`src/rtl/ecc_memory_scrubber_pkg.sv`:
```
// ---------------------------------------------------------------------------
// ecc_memory_scrubber_pkg
// Shared definitions for the ECC memory scrubber:
//   - FSM state encoding (IDLE, READ, WAIT, CHECK, WRITE, NEXT, DONE)
//   - Hamming(12,8) parity-position and syndrome masks
//   - decoder status enum (CLEAN / CORR / UNCORR)
//   - helper functions: syndrome, status classification, data extraction
// Codeword position p (1..12) lives in bit p-1; parity at positions 1,2,4,8.
// ---------------------------------------------------------------------------
package ecc_memory_scrubber_pkg;

   localparam int unsigned ECC_DATA_W = 8;
   localparam int unsigned ECC_CODE_W = 12;
   localparam int unsigned ECC_SYN_W  = 4;

   // FSM state encoding
   typedef logic [2:0] state_t;
   localparam state_t S_IDLE  = 3'd0;
   localparam state_t S_READ  = 3'd1;
   localparam state_t S_WAIT  = 3'd2;
   localparam state_t S_CHECK = 3'd3;
   localparam state_t S_WRITE = 3'd4;
   localparam state_t S_NEXT  = 3'd5;
   localparam state_t S_DONE  = 3'd6;

   // Bits holding parity (positions 1, 2, 4, 8 -> bits 0, 1, 3, 7)
   localparam logic [11:0] PARITY_POS_MASK = 12'h08B;

   // Syndrome bit k covers every position whose index has bit k set
   localparam logic [11:0] SYN_MASK_0 = 12'h555;  // positions 1,3,5,7,9,11
   localparam logic [11:0] SYN_MASK_1 = 12'h666;  // positions 2,3,6,7,10,11
   localparam logic [11:0] SYN_MASK_2 = 12'h878;  // positions 4,5,6,7,12
   localparam logic [11:0] SYN_MASK_3 = 12'hF80;  // positions 8..12

   typedef enum logic [1:0] {
      ECC_CLEAN  = 2'd0,
      ECC_CORR   = 2'd1,
      ECC_UNCORR = 2'd2
   } ecc_status_e;

   function automatic logic [3:0] ecc_syndrome(input logic [11:0] code);
      return {^(code & SYN_MASK_3), ^(code & SYN_MASK_2),
              ^(code & SYN_MASK_1), ^(code & SYN_MASK_0)};
   endfunction

   // Syndromes beyond the last codeword position cannot name a bit to flip
   function automatic ecc_status_e ecc_classify(input logic [3:0] syn);
      ecc_status_e st;
      if (syn == 4'd0) begin
         st = ECC_CLEAN;
      end else if (syn <= 4'd12) begin
         st = ECC_CORR;
      end else begin
         st = ECC_UNCORR;
      end
      return st;
   endfunction

   // Gather data bits LSB-first from the non-parity positions
   function automatic logic [7:0] ecc_extract_data(input logic [11:0] code);
      logic [7:0] d;
      int unsigned j;
      d = 8'h00;
      j = 0;
      for (int b = 0; b < 12; b++) begin
         if (!PARITY_POS_MASK[b]) begin
            d[j[2:0]] = code[b];
            j = j + 1;
         end else begin
            j = j;
         end
      end
      return d;
   endfunction

endpackage

```
`src/rtl/ecc_scrub_decoder.sv`:
```
// ---------------------------------------------------------------------------
// ecc_scrub_decoder
// Purely combinational Hamming(12,8) single-error-correcting decoder.
// Ports:
//   i_code      in  CODE_WIDTH  codeword read from memory
//   o_syndrome  out 4           raw syndrome (0 = clean)
//   o_status    out 2           CLEAN / CORR / UNCORR
//   o_corrected out CODE_WIDTH  codeword with the indicated bit flipped
//   o_data      out WIDTH       data bits of the corrected codeword
// ---------------------------------------------------------------------------
module ecc_scrub_decoder
   import ecc_memory_scrubber_pkg::*;
#(
   parameter int unsigned WIDTH      = 8,
   parameter int unsigned CODE_WIDTH = 12
) (
   input  logic [CODE_WIDTH-1:0] i_code,
   output logic [3:0]            o_syndrome,
   output ecc_status_e           o_status,
   output logic [CODE_WIDTH-1:0] o_corrected,
   output logic [WIDTH-1:0]      o_data
);

   localparam logic [CODE_WIDTH-1:0] ONE = {{(CODE_WIDTH-1){1'b0}}, 1'b1};

   // Syndrome, classification and single-bit correction
   always_comb begin
      o_syndrome = ecc_syndrome(i_code);
      o_status   = ecc_classify(o_syndrome);
      if (o_status == ECC_CORR) begin
         // syndrome value is the 1-based position of the faulty bit
         o_corrected = i_code ^ (ONE << (o_syndrome - 4'd1));
      end else begin
         o_corrected = i_code;
      end
      o_data = ecc_extract_data(o_corrected);
   end

endmodule

```
`src/rtl/ecc_memory_scrubber.sv`:
```
// ---------------------------------------------------------------------------
// ecc_memory_scrubber
// Walks every word of an ECC-protected memory, checks its Hamming(12,8)
// codeword, counts corrected / uncorrectable words and (optionally) writes
// the corrected codeword back.
// Build option: SCRUB_WRITEBACK_EN -- when defined, correctable words are
// written back; when undefined the block is report-only (o_mem_we and
// o_mem_din tied to 0, counting unchanged).
// Ports:
//   i_clk, i_rst        clock, synchronous active-high reset
//   i_start, i_abort    begin / terminate a pass
//   o_mem_en, o_mem_we  memory enable / write enable
//   o_mem_addr          memory address
//   o_mem_din           write-back codeword
//   i_mem_dout          read codeword (valid READ_LATENCY clocks after READ)
//   o_busy, o_done      pass in progress / one-cycle end-of-pass pulse
//   o_corr_count        corrected words (saturating)
//   o_uncorr_count      uncorrectable words (saturating)
//   o_last_err_addr     address of most recent error
// All outputs are registered.
// ---------------------------------------------------------------------------
module ecc_memory_scrubber
   import ecc_memory_scrubber_pkg::*;
#(
   parameter int unsigned WIDTH        = 8,
   parameter int unsigned CODE_WIDTH   = 12,
   parameter int unsigned ADDR_WIDTH   = 5,
   parameter int unsigned READ_LATENCY = 5,
   parameter int unsigned DEPTH        = 2**ADDR_WIDTH
) (
   input  logic                  i_clk,
   input  logic                  i_rst,
   input  logic                  i_start,
   input  logic                  i_abort,
   output logic                  o_mem_en,
   output logic                  o_mem_we,
   output logic [ADDR_WIDTH-1:0] o_mem_addr,
   output logic [CODE_WIDTH-1:0] o_mem_din,
   input  logic [CODE_WIDTH-1:0] i_mem_dout,
   output logic                  o_busy,
   output logic                  o_done,
   output logic [ADDR_WIDTH:0]   o_corr_count,
   output logic [ADDR_WIDTH:0]   o_uncorr_count,
   output logic [ADDR_WIDTH-1:0] o_last_err_addr
);

   // The decoder implements the fixed Hamming(12,8) layout only
   if ((WIDTH != ECC_DATA_W) || (CODE_WIDTH != ECC_CODE_W)) begin : g_cfg_err
      $error("ecc_memory_scrubber supports only WIDTH=8, CODE_WIDTH=12");
   end

   localparam int unsigned WAIT_W = (READ_LATENCY > 1) ? $clog2(READ_LATENCY) : 1;
   localparam logic [WAIT_W-1:0]     WAIT_LAST = WAIT_W'(READ_LATENCY - 1);
   localparam logic [ADDR_WIDTH-1:0] ADDR_LAST = ADDR_WIDTH'(DEPTH - 1);
   localparam logic [ADDR_WIDTH:0]   CNT_MAX   = {(ADDR_WIDTH+1){1'b1}};

   state_t                r_state;
   state_t                w_state_nxt;
   logic [ADDR_WIDTH-1:0] r_addr;
   logic [WAIT_W-1:0]     r_wait;
   logic                  r_busy;
   logic                  r_done;
   logic                  r_mem_en;
   logic [ADDR_WIDTH:0]   r_corr;
   logic [ADDR_WIDTH:0]   r_uncorr;
   logic [ADDR_WIDTH-1:0] r_last_err;

   logic [3:0]            w_syndrome;
   ecc_status_e           w_status;
   logic [CODE_WIDTH-1:0] w_corrected;
   logic [WIDTH-1:0]      w_data;
   logic                  w_unused_ok;

   ecc_scrub_decoder #(
      .WIDTH      (WIDTH),
      .CODE_WIDTH (CODE_WIDTH)
   ) u_decoder (
      .i_code      (i_mem_dout),
      .o_syndrome  (w_syndrome),
      .o_status    (w_status),
      .o_corrected (w_corrected),
      .o_data      (w_data)
   );

   // Next-state logic; abort wins everywhere except WRITE and DONE
   always_comb begin
      w_state_nxt = r_state;
      case (r_state)
         S_IDLE: begin
            if (i_start && !i_abort) begin
               w_state_nxt = S_READ;
            end else begin
               w_state_nxt = S_IDLE;
            end
         end
         S_READ: begin
            if (i_abort) begin
               w_state_nxt = S_IDLE;
            end else begin
               w_state_nxt = S_WAIT;
            end
         end
         S_WAIT: begin
            if (i_abort) begin
               w_state_nxt = S_IDLE;
            end else if (r_wait == WAIT_LAST) begin
               w_state_nxt = S_CHECK;
            end else begin
               w_state_nxt = S_WAIT;
            end
         end
         S_CHECK: begin
            if (i_abort) begin
               w_state_nxt = S_IDLE;
`ifdef SCRUB_WRITEBACK_EN
            end else if (w_status == ECC_CORR) begin
               w_state_nxt = S_WRITE;
`endif
            end else begin
               w_state_nxt = S_NEXT;
            end
         end
         S_WRITE: begin
            // the write itself is this cycle; abort only skips the rest
            if (i_abort) begin
               w_state_nxt = S_IDLE;
            end else begin
               w_state_nxt = S_NEXT;
            end
         end
         S_NEXT: begin
            if (i_abort) begin
               w_state_nxt = S_IDLE;
            end else if (r_addr == ADDR_LAST) begin
               w_state_nxt = S_DONE;
            end else begin
               w_state_nxt = S_READ;
            end
         end
         S_DONE: begin
            w_state_nxt = S_IDLE;
         end
         default: begin
            w_state_nxt = S_IDLE;
         end
      endcase
   end

   // State, address, latency timer, counters and registered outputs
   always_ff @(posedge i_clk) begin
      if (i_rst) begin
         r_state    <= S_IDLE;
         r_addr     <= {ADDR_WIDTH{1'b0}};
         r_wait     <= {WAIT_W{1'b0}};
         r_busy     <= 1'b0;
         r_done     <= 1'b0;
         r_mem_en   <= 1'b0;
         r_corr     <= {(ADDR_WIDTH+1){1'b0}};
         r_uncorr   <= {(ADDR_WIDTH+1){1'b0}};
         r_last_err <= {ADDR_WIDTH{1'b0}};
      end else begin
         r_state  <= w_state_nxt;
         // outputs follow the state being entered so they line up with it
         r_busy   <= (w_state_nxt != S_IDLE);
         r_done   <= (w_state_nxt == S_DONE);
         r_mem_en <= (w_state_nxt == S_READ) || (w_state_nxt == S_WRITE);

         if (r_state == S_WAIT) begin
            r_wait <= r_wait + {{(WAIT_W-1){1'b0}}, 1'b1};
         end else begin
            r_wait <= {WAIT_W{1'b0}};
         end

         if ((r_state == S_IDLE) && (w_state_nxt == S_READ)) begin
            r_addr   <= {ADDR_WIDTH{1'b0}};
            r_corr   <= {(ADDR_WIDTH+1){1'b0}};
            r_uncorr <= {(ADDR_WIDTH+1){1'b0}};
         end else if ((r_state == S_NEXT) && (w_state_nxt == S_READ)) begin
            r_addr <= r_addr + {{(ADDR_WIDTH-1){1'b0}}, 1'b1};
         end else if ((r_state == S_CHECK) && !i_abort) begin
            case (w_status)
               ECC_CORR: begin
                  if (r_corr != CNT_MAX) begin
                     r_corr <= r_corr + {{ADDR_WIDTH{1'b0}}, 1'b1};
                  end
                  r_last_err <= r_addr;
               end
               ECC_UNCORR: begin
                  if (r_uncorr != CNT_MAX) begin
                     r_uncorr <= r_uncorr + {{ADDR_WIDTH{1'b0}}, 1'b1};
                  end
                  r_last_err <= r_addr;
               end
               default: begin
               end
            endcase
         end
      end
   end

`ifdef SCRUB_WRITEBACK_EN
   logic                  r_mem_we;
   logic [CODE_WIDTH-1:0] r_mem_din;

   // Write-back strobe and data, captured from the decoder in CHECK
   always_ff @(posedge i_clk) begin
      if (i_rst) begin
         r_mem_we  <= 1'b0;
         r_mem_din <= {CODE_WIDTH{1'b0}};
      end else begin
         r_mem_we <= (w_state_nxt == S_WRITE);
         if ((r_state == S_CHECK) && (w_state_nxt == S_WRITE)) begin
            r_mem_din <= w_corrected;
         end else if (w_state_nxt != S_WRITE) begin
            r_mem_din <= {CODE_WIDTH{1'b0}};
         end
      end
   end

   assign o_mem_we    = r_mem_we;
   assign o_mem_din   = r_mem_din;
   assign w_unused_ok = ^{w_syndrome, w_data};
`else
   assign o_mem_we    = 1'b0;
   assign o_mem_din   = {CODE_WIDTH{1'b0}};
   assign w_unused_ok = ^{w_syndrome, w_data, w_corrected};
`endif

   assign o_mem_en        = r_mem_en;
   assign o_mem_addr      = r_addr;
   assign o_busy          = r_busy;
   assign o_done          = r_done;
   assign o_corr_count    = r_corr;
   assign o_uncorr_count  = r_uncorr;
   assign o_last_err_addr = r_last_err;

endmodule

```
`config.mk`:
```
export PLATFORM = ihp-sg13g2
export DESIGN_NAME = ecc_memory_scrubber
export DESIGN_NICKNAME = d
export VERILOG_FILES = /design/src/rtl/ecc_memory_scrubber_pkg.sv /design/src/rtl/ecc_scrub_decoder.sv /design/src/rtl/ecc_memory_scrubber.sv
export SDC_FILE = /design/constraint.sdc
export NUM_CORES = 1
export LEC_CHECK = 0
export ABC_AREA = 0
export BUFFER_PORTS_ARGS = -buffer_cell sg13g2_buf_2
export CORE_AREA = 20 20 96 99
export DETAILED_ROUTE_END_ITERATION = 6
export DIE_AREA = 0 0 116 119
export GPL_TIMING_DRIVEN = 0
export PLACE_DENSITY = 0.82
export SKIP_LAST_GASP = 1
export SLEW_MARGIN = 40
export SYNTH_ARGS = -nofsm -noshare
export SYNTH_HDL_FRONTEND = slang
export SYNTH_SLANG_ARGS = --single-unit
export TNS_END_PERCENT = 50
```
`constraint.sdc`:
```
create_clock -name i_clk -period 3.3 [get_ports i_clk]
set_input_delay 0.33 -clock i_clk [delete_from_list [all_inputs] [get_ports i_clk]]
set_output_delay 0.33 -clock i_clk [all_outputs]
set_load 0.05 [all_outputs]
```
==> results.sh, run 1 <==
export IMPL_fp_coreArea_um2=5734
export IMPL_cp_required_ps=3400
export IMPL_syn_area_per_cell_um2=16.18
export IMPL_ys_seq_area_share_pct=47.89
export IMPL_fin_area_um2=3997
export IMPL_worst_ep_arrival_time_ps=1690
export IMPL_grt_max_degree=9
export IMPL_diodes=0
export IMPL_syn2layout_area_growth_pct=26.03
export IMPL_cts_hold_buffers=0
export IMPL_drtIter0Drc=36
export IMPL_critical_path_class="in -> reg"
export IMPL_clock_latency_ps=220
export IMPL_netlist_area_leader_share_pct=47.89
export IMPL_rrSetupSlack_ps=1850
export IMPL_slew_headroom_pct=87.85
export IMPL_layout_drive_gt1_share_pct=16.84
export IMPL_gp_congestion=0.5301
export IMPL_setup_viol=0
export IMPL_hold_end="o_uncorr_count[5]"
export IMPL_cts_tree="done"
export IMPL_crit_chain="buf_2, xnor2_1, xnor2_1, xnor2_1, nor2_1, a221oi_1, and4_1, mux2_1"
export IMPL_place_ws_ps=1486
export IMPL_cp_common_cell="xnor2_1"
export IMPL_cts_max_path_buffers=2
export IMPL_clock_sinks=31
export IMPL_rsz0062_at_grt="no"
export IMPL_finClkSkew_ps=4.411
export IMPL_portBuffers=40
export IMPL_dr_pass1_iters=4
export IMPL_worstRegToRegCells=7
export IMPL_dp_cells=281
export IMPL_setup_tns_ps=0
export IMPL_syn_area_um2=3172
export IMPL_nets=308
export IMPL_fp_dieArea_um2=13800
export IMPL_die_width_um=116
export IMPL_fin_cells=291
export IMPL_num_vias=1416
export IMPL_crit_path_top_delay_cell="a221oi_1"
export IMPL_grt_pass1_wl_um=9043
export IMPL_h_tree_depth=3
export IMPL_wl_per_cell_um=19.56
export IMPL_grt_util_all_layers_pct=6.074
export IMPL_synth_top_area_cell="dfrbpq_1"
export IMPL_fillers=286
export IMPL_routed_via_density=4.866
export IMPL_path_max_fanout=5
export IMPL_yosys_warnings=1
export IMPL_tap_cells=0
export IMPL_finalCriticalPeriod_ps=1587
export IMPL_r2r_start="r_state[2]"
export IMPL_synthCells=196
export IMPL_vdd_ir_drop_max_v=0.001073
export IMPL_p_leak_nw=126.1
export IMPL_slowest_delay_ps=310
export IMPL_antenna_found_initial=0
export IMPL_io_pins=54
export IMPL_start_util_pct=55.32
export IMPL_ant_nets=0
export IMPL_power_density_nw_per_um2=195.4
export IMPL_placed_area_um2=3861
export IMPL_ys_types=27
export IMPL_slew_viol_final=0
export IMPL_worst_slew_pin_transition_ps=304.6
export IMPL_fmax_mhz=630.0
export IMPL_finalWorstSetupSlack_ps=1713
export IMPL_drv_fanout=0
export IMPL_wirelength_um=5691
export IMPL_die_h_um=119
export IMPL_yosys_register_bits=31
export IMPL_yosys_top_cells_area="dfrbpq_1 48%, xnor2_1 8.7%, nor2_1 5.7%"
export IMPL_drcViolationCount=0
export IMPL_overflow=0
export IMPL_power_w=0.0007812
export IMPL_start_kind="input port"
export IMPL_status="completed"
export IMPL_first_global_vias=1469
export IMPL_cts_setup_buffers=0
export IMPL_rr_endpoint="o_corr_count[2]"
export IMPL_cts_made_buffers=9
export IMPL_dp_final_hpwl_um=4654
export IMPL_clk_pin_slew_ps=40
export IMPL_holdCritStartpoint="o_uncorr_count[5]"
export IMPL_cap_viol_max_count=0
export IMPL_whs_path_depth=2
export IMPL_hold_viol=0
export IMPL_post_route_period_util_pct=48.10
export IMPL_rows=20
export IMPL_endpoint_kind="register"
export IMPL_hp_class="reg -> reg"
export IMPL_cts_resized=0
export IMPL_cts_root_buffer="buf_4"
[worst max-delay path, delay by kind of cell]
kind	cells	cell delay (ps)
AO/OA/AOI/OAI	1	310
XOR/XNOR	3	490
buffers and inverters	1	70
multiplexers	1	160
AND/OR/NAND/NOR	2	340
[where the power goes]
part,internal (W),switching [W]
combinational,0.0000282,0.0000560
clock,0.000100,0.0000850
sequential,0.000510,0.00000129
[metal layers]
layer / wire (µm) / GRT usage (%) / vias up
Metal3: 2402 / 9.091 / 19
Metal2: 3220 / 16.22 / 589
Metal1: - / - / 808
Metal4: 68 / 0 / 0
Metal5: 0 / 0 / -
[cells in the mapped netlist (all sizes together)]
library cell / count
a21o: 3
nand2b: 1
mux2: 9
buf: 18
tiehi: 1
nand4: 2
dfrbpq: 31
a221oi: 2
a21oi: 8
tielo: 1
nand3b: 1
or2: 2
inv: 10
xnor2: 19
nor2b: 9
a22oi: 3
nor3: 4
xor2: 8
nand3: 9
nor2: 25
o21ai: 4
nor4: 4
and3: 2
and2: 7
or3: 1
nand2: 10
and4: 2
[final cells by class]
| type | instances | area [µm²] | share of cell area (%) |
|---|---|---|---|
| Inverter | 10 | 54.43 | 1.362 |
| Clock inverter | 1 | 5.443 | 0.1362 |
| Tie cell | 44 | 319.3 | 7.989 |
| Sequential cell | 31 | 1519 | 37.99 |
| Clock buffer | 9 | 130.6 | 3.268 |
| Buffer | 18 | 130.6 | 3.268 |
| Timing Repair Buffer | 43 | 384.7 | 9.623 |
| Multi-Input combinational cell | 135 | 1453 | 36.36 |
[sequential cells by signal (all words and copies together) (netlist names)]
signal           flops
o_done               1
o_busy               1
o_corr_count         6
o_uncorr_count       6
r_state              3
r_wait               3
o_last_err_addr      5
o_mem_en             1
o_mem_addr           5
[metrics by stage]
| step | hold slack [ps] | util (%) |
|---|---|---|
| after floorplan | 268.4 | - |
| after global placement | 285.3 | 66.96 |
| after detailed placement | 292.8 | 67.34 |
| after CTS | 303.2 | 69.72 |
| after global routing | 315.7 | 69.72 |
| final | 299.3 | 69.72 |
[cell usage in the layout, fill, tap and decap left out, types with 3 or more instances in the layout]
master and n:
buf_2 40, dfrbpq_1 31, tiehi 31, nor2_1 25, buf_1 21, xnor2_1 19
tielo 13, inv_1 11, nand2_1 10, nand3_1 9, nor2b_1 9, mux2_1 9
buf_4 9, xor2_1 8, a21oi_1 8, and2_1 7, nor4_1 4, nor3_1 4
o21ai_1 4, a21o_1 3, a22oi_1 3
[worst max-delay path by stage]
stage,startpoint,endpoint,slack (ps)
2_1_floorplan,i_mem_dout[4],o_corr_count[2],1750
3_3_place_gp,i_mem_dout[11],o_corr_count[2],1540
3_5_place_dp,i_mem_dout[6],o_corr_count[2],1490
4_1_cts,i_mem_dout[6],o_corr_count[2],1730
5_1_grt,i_mem_dout[6],o_corr_count[2],1570
6_report,i_mem_dout[6],o_corr_count[2],1710
[kinds of logic (layout without fill, tap and decap cells)]
logic type      count (synthesis)  count (layout)  synth area share (%)
compound gates                 20              20                 6.576
xor+xnor                       27              27                 12.36
buf+inv                        28              81                 5.835
flops                          31              31                 47.89
mux                             9               9                 5.149
other cells                     2              44                0.4577
simple gates                   79              79                 21.74
(Power assumes the default switching activity.)
==> run 2: changes to the inputs <==
- CORE_AREA: 20 20 96 99 -> 20 20 103 106
- DIE_AREA: 0 0 116 119 -> 0 0 123 126
- PLACE_DENSITY: 0.82 -> 0.73
- clock period: 3.3 -> 1.4 ns (I/O delays scaled with it)
==> results.sh, run 2 (synthesis results as in run 1) <==
export IMPL_gp_congestion=0.5310
export IMPL_metal3_length_um=2154
export IMPL_layout_drive_gt1_share_pct=17.81
export IMPL_clock_latency_ps=210
export IMPL_io_pins=54
export IMPL_hold_viol=0
export IMPL_cp_common_cell="buf_1"
export IMPL_setup_viol=0
export IMPL_syn2layout_area_growth_pct=26.60
export IMPL_routed_via_density=4.743
export IMPL_wl_metal2_um=3116
export IMPL_clock_sinks=31
export IMPL_final_common_cell="buf_2"
export IMPL_ant_nets=0
export IMPL_cts_max_path_buffers=2
export IMPL_start_kind="register"
export IMPL_grt_pass1_wl_um=8337
export IMPL_diodes=0
export IMPL_cts_root_buffer="buf_4"
export IMPL_drv_fanout=0
export IMPL_timing_critical_path_buf_inv=5
export IMPL_final_core_util_pct=58.48
export IMPL_endpoint_kind="register"
export IMPL_rsz0062_at_grt="yes"
export IMPL_path_max_fanout=8
export IMPL_mostFrequentLayoutCells="42 x buf_2, 31 x dfrbpq_1, 31 x tiehi"
export IMPL_slew_headroom_pct=86.21
export IMPL_slew_viol_final=0
export IMPL_cp_startpoint="r_state[2]"
export IMPL_die_width_um=123
export IMPL_num_vias=1385
export IMPL_dp_cells=281
export IMPL_clk_pin_slew_ps=40
export IMPL_fillers=393
export IMPL_dr_pass1_iters=4
export IMPL_status="completed"
export IMPL_wl_per_cell_um=18.34
export IMPL_p_leak_nw=191.3
export IMPL_crit_family="buffers and inverters"
export IMPL_dp_final_hpwl_um=4395
export IMPL_h_tree_depth=3
export IMPL_power_w=0.001828
export IMPL_fp_coreArea_um2=6866
export IMPL_crit_chain="buf_1, buf_1, nor4_1, a21o_1, buf_1, buf_1, buf_2, nor2_1"
export IMPL_antenna_found_initial=0
export IMPL_grt_util_all_layers_pct=5.028
export IMPL_post_route_period_util_pct=94.55
export IMPL_hp_class="in -> reg"
export IMPL_finClkSkew_ps=3.017
export IMPL_overflow=0
export IMPL_wirelength_um=5355
export IMPL_grt_max_degree=9
export IMPL_fp_dieArea_um2=15500
export IMPL_drcViolationCount=0
export IMPL_die_h_um=126
export IMPL_first_global_vias=1392
export IMPL_worst_ep_arrival_time_ps=1420
export IMPL_portBuffers=40
export IMPL_dr_wl_metal4_um=84
export IMPL_worst_slew_pin_transition_ps=345.7
export IMPL_tap_cells=0
export IMPL_fin_cells=292
export IMPL_cap_viol_max_count=0
export IMPL_start_util_pct=46.19
export IMPL_nets=309
export IMPL_power_density_nw_per_um2=455.3
export IMPL_cts_hold_buffers=0
export IMPL_holdCritStartpoint="i_abort"
export IMPL_critical_path_class="reg -> reg"
export IMPL_cts_made_buffers=9
export IMPL_rows=22
export IMPL_crit_path_top_delay_cell="nor4_1"
export IMPL_finalCriticalPeriod_ps=1324
export IMPL_vdd_ir_drop_max_v=0.004416
export IMPL_cp_required_ps=1500
export IMPL_cts_tree="done"
export IMPL_fmax_mhz=755.4
export IMPL_slowest_delay_ps=230
export IMPL_r2r_start="r_state[2]"
export IMPL_drtIter0Drc=60
export IMPL_rrSetupSlack_ps=80
run 2: timing repair:
item                                    CTS  global route
pin swaps                                 0             1
resized for setup                         1             1
setup buffers                             0             1
endpoints found under the setup margin    2            11
gates cloned                              0             0
run 2: final cells by class:
cell class	count	area, µm²	share of cell area [%]
clock inverter	1	5.443	0.1356
inverter	10	54.43	1.356
buffer	18	130.6	3.254
tie	44	319.3	7.953
clock buffer	9	130.6	3.254
multi-input combinational	135	1461	36.38
timing repair buffer	44	395.5	9.851
sequential	31	1519	37.82
run 2: worst min-delay path, delay by kind of cell:
family | cells | cell delay, ps
AND/OR/NAND/NOR | 1 | 30
AO/OA/AOI/OAI | 1 | 50
buffers and inverters | 1 | 90
run 2: report_power, final:
group          internal [W]  total (W)  switching (W)
Clock              0.000236   0.000427       0.000191
Combinational     0.0000669   0.000195       0.000128
Sequential          0.00120    0.00121     0.00000301
run 2: metrics by stage:
step | hold slack (ps) | cell area (µm²) | setup TNS (ps) | setup WS (ps)
2_1_floorplan | 234.5 | 3476 | 0 | 44.43
3_3_place_gp | 286.2 | 3839 | -589.2 | -169.3
3_5_place_dp | 295.1 | 3861 | -693.4 | -185.7
4_1_cts | 119.3 | 4004 | 0 | 5.802
5_1_grt | 111.6 | 4015 | -247.2 | -38.46
6_report | 130.4 | 4015 | 0 | 76.27
run 2: path summary, 6_finish.rpt:
check | end | cells past startpoint
min reg2reg | o_uncorr_count[5] | 2
max reg2reg | o_uncorr_count[3] | 8
min | o_mem_en | 3
max | o_uncorr_count[3] | 8
run 2: metal layers:
layer	GRT usage, %	up-vias	part of all wire (%)
Metal3	7.161	17	40
Metal2	13.92	556	58
Metal5	0	-	0
Metal1	-	812	-
Metal4	0	0	1.6
==> run 3: changes to the inputs <==
- CELL_PAD_IN_SITES_DETAIL_PLACEMENT: not set -> 1
- CELL_PAD_IN_SITES_GLOBAL_PLACEMENT: not set -> 2
- CORE_AREA: 20 20 103 106 -> 20 20 124 127
- DIE_AREA: 0 0 123 126 -> 0 0 144 147
- PLACE_DENSITY: 0.73 -> 0.72
- TNS_END_PERCENT: 50 -> 20
==> results.sh, run 3 (synthesis results as in run 1) <==
export IMPL_io_pins=54
export IMPL_h_tree_depth=3
export IMPL_dp_final_hpwl_um=5160
export IMPL_endpoint_kind="register"
export IMPL_nets=312
export IMPL_clk_pin_slew_ps=40
export IMPL_portBuffers=40
export IMPL_num_vias=1402
export IMPL_cap_viol_max_count=0
export IMPL_ant_nets=0
export IMPL_cts_made_buffers=9
export IMPL_wl_per_cell_um=21.73
export IMPL_mostFrequentLayoutCells="41 x buf_2, 31 x tiehi, 30 x dfrbpq_1"
export IMPL_fp_coreArea_um2=10580
export IMPL_post_route_period_util_pct=93.97
export IMPL_worstRegToRegCells=6
export IMPL_die_width_um=144
export IMPL_vdd_ir_drop_max_v=0.002037
export IMPL_critical_path_class="in -> reg"
export IMPL_clock_sinks=31
export IMPL_grt_max_degree=9
export IMPL_drcViolationCount=0
export IMPL_fmax_mhz=760.1
export IMPL_holdCritStartpoint="i_abort"
export IMPL_drv_fanout=0
export IMPL_overflow=0
export IMPL_dr_pass1_iters=2
export IMPL_hold_end="o_mem_en"
export IMPL_rr_endpoint="o_corr_count[2]"
export IMPL_whs_path_depth=3
export IMPL_switching_share_pct=19.09
export IMPL_path_max_fanout=5
export IMPL_cts_root_buffer="buf_4"
export IMPL_internal_power_w=0.001510
export IMPL_routed_via_density=4.753
export IMPL_wirelength_um=6410
export IMPL_rows=27
export IMPL_cts_tree="done"
export IMPL_pwr_share_comb_pct=11.1
export IMPL_die_h_um=147
export IMPL_clockPowerShare_pct=24.3
export IMPL_start_kind="input port"
export IMPL_cts_max_path_buffers=2
export IMPL_gp_congestion=0.5239
export IMPL_drtIter0Drc=31
export IMPL_r2r_start="r_state[1]"
export IMPL_power_density_nw_per_um2=459.5
export IMPL_cp_required_ps=1510
export IMPL_p_leak_nw=396.6
export IMPL_syn2layout_area_growth_pct=28.09
export IMPL_start_util_pct=29.97
export IMPL_rsz0062_at_grt="no"
export IMPL_seqPwrFrac_pct=64.6
export IMPL_worst_ep_arrival_time_ps=1420
export IMPL_power_w=0.001867
export IMPL_slew_viol_final=0
export IMPL_power_switching_w=0.0003564
export IMPL_hold_viol=0
export IMPL_diodes=0
export IMPL_clock_latency_ps=220
export IMPL_grt_util_all_layers_pct=4.481
export IMPL_setup_viol=0
export IMPL_final_common_cell="buf_2"
export IMPL_layout_drive_gt1_share_pct=18.64
export IMPL_first_global_vias=1566
export IMPL_rrSetupSlack_ps=140
export IMPL_hp_class="in -> reg"
export IMPL_finClkSkew_ps=3.168
export IMPL_grt_pass1_wl_um=10250
export IMPL_place_ws_ps=-221.1
export IMPL_finalCriticalPeriod_ps=1316
export IMPL_status="completed"
export IMPL_antenna_found_initial=0
export IMPL_worst_slew_pin_transition_ps=331.6
export IMPL_finalWorstSetupSlack_ps=84.43
export IMPL_fp_dieArea_um2=21170
export IMPL_slew_headroom_pct=86.77
export IMPL_tap_cells=0
[run 3: final cells by class]
class / instances / area (µm²)
flip-flops and latches: 31 / 1520
repair buffers: 47 / 422.8
clock inverters: 1 / 5.443
tie cells: 44 / 319.3
inverters: 10 / 54.43
fillers: 780 / 6519
multi-input cells: 135 / 1479
plain buffers: 18 / 130.6
clock buffers: 9 / 130.6
[run 3: worst max path at each step]
| stage | startpoint | end | slack, ps | depth (start not counted) |
|---|---|---|---|---|
| floorplan | i_mem_dout[4] | o_corr_count[2] | 40 | 7 |
| global placement | i_mem_dout[6] | o_corr_count[2] | -210 | 8 |
| detailed placement | i_mem_dout[6] | o_corr_count[2] | -220 | 8 |
| CTS | r_state[2] | o_mem_addr[0] | -60 | 8 |
| global route | r_state[1] | o_last_err_addr[2] | 5 | 7 |
| finish | i_mem_dout[10] | o_corr_count[2] | 80 | 8 |
[run 3: worst max-delay path, stage by stage]
cell and delay [ps]:
buf_2 60, xor2_1 160, xnor2_1 130, xnor2_1 200, nor2_1 90, a221oi_1 260, and4_1 220, mux2_1 160
[run 3: routing by layer]
metal / global-route usage [%] / vias up / wire, µm
Metal1: - / 819 / -
Metal2: 11.33 / 581 / 3626
Metal3: 7.141 / 2 / 2770
Metal4: 0 / 0 / 14
Metal5: 0 / - / 0
[run 3: stage by stage]
step | setup TNS, ps | instance area, µm² | std cells | util (%) | hold slack (ps)
finish | 0 | 4062 | 295 | 38.39 | 119.2
global route | 0 | 4062 | 295 | 38.39 | 111.2
CTS | -455.5 | 4004 | 291 | 37.84 | 101.7
detailed placement | -1474 | 3861 | 281 | 36.49 | 292.4
global placement | -1089 | 3839 | 278 | 36.28 | 290.2
floorplan | 0 | 3476 | 238 | - | 234.5
[run 3: timing repair]
item                       CTS  global route
hold buffers                 0             0
setup endpoints to repair   16            17
setup buffers                0             4
resized for setup            1             6
pin swaps                    0             2
[run 3: power groups by stage]
stage               Clock [W]  Sequential [W]  Combinational, W
global route         0.000514         0.00120          0.000230
finish               0.000454         0.00121          0.000207
floorplan                   0         0.00122          0.000147
global placement            0         0.00122          0.000194
detailed placement          0         0.00122          0.000198
CTS                  0.000478         0.00120          0.000198
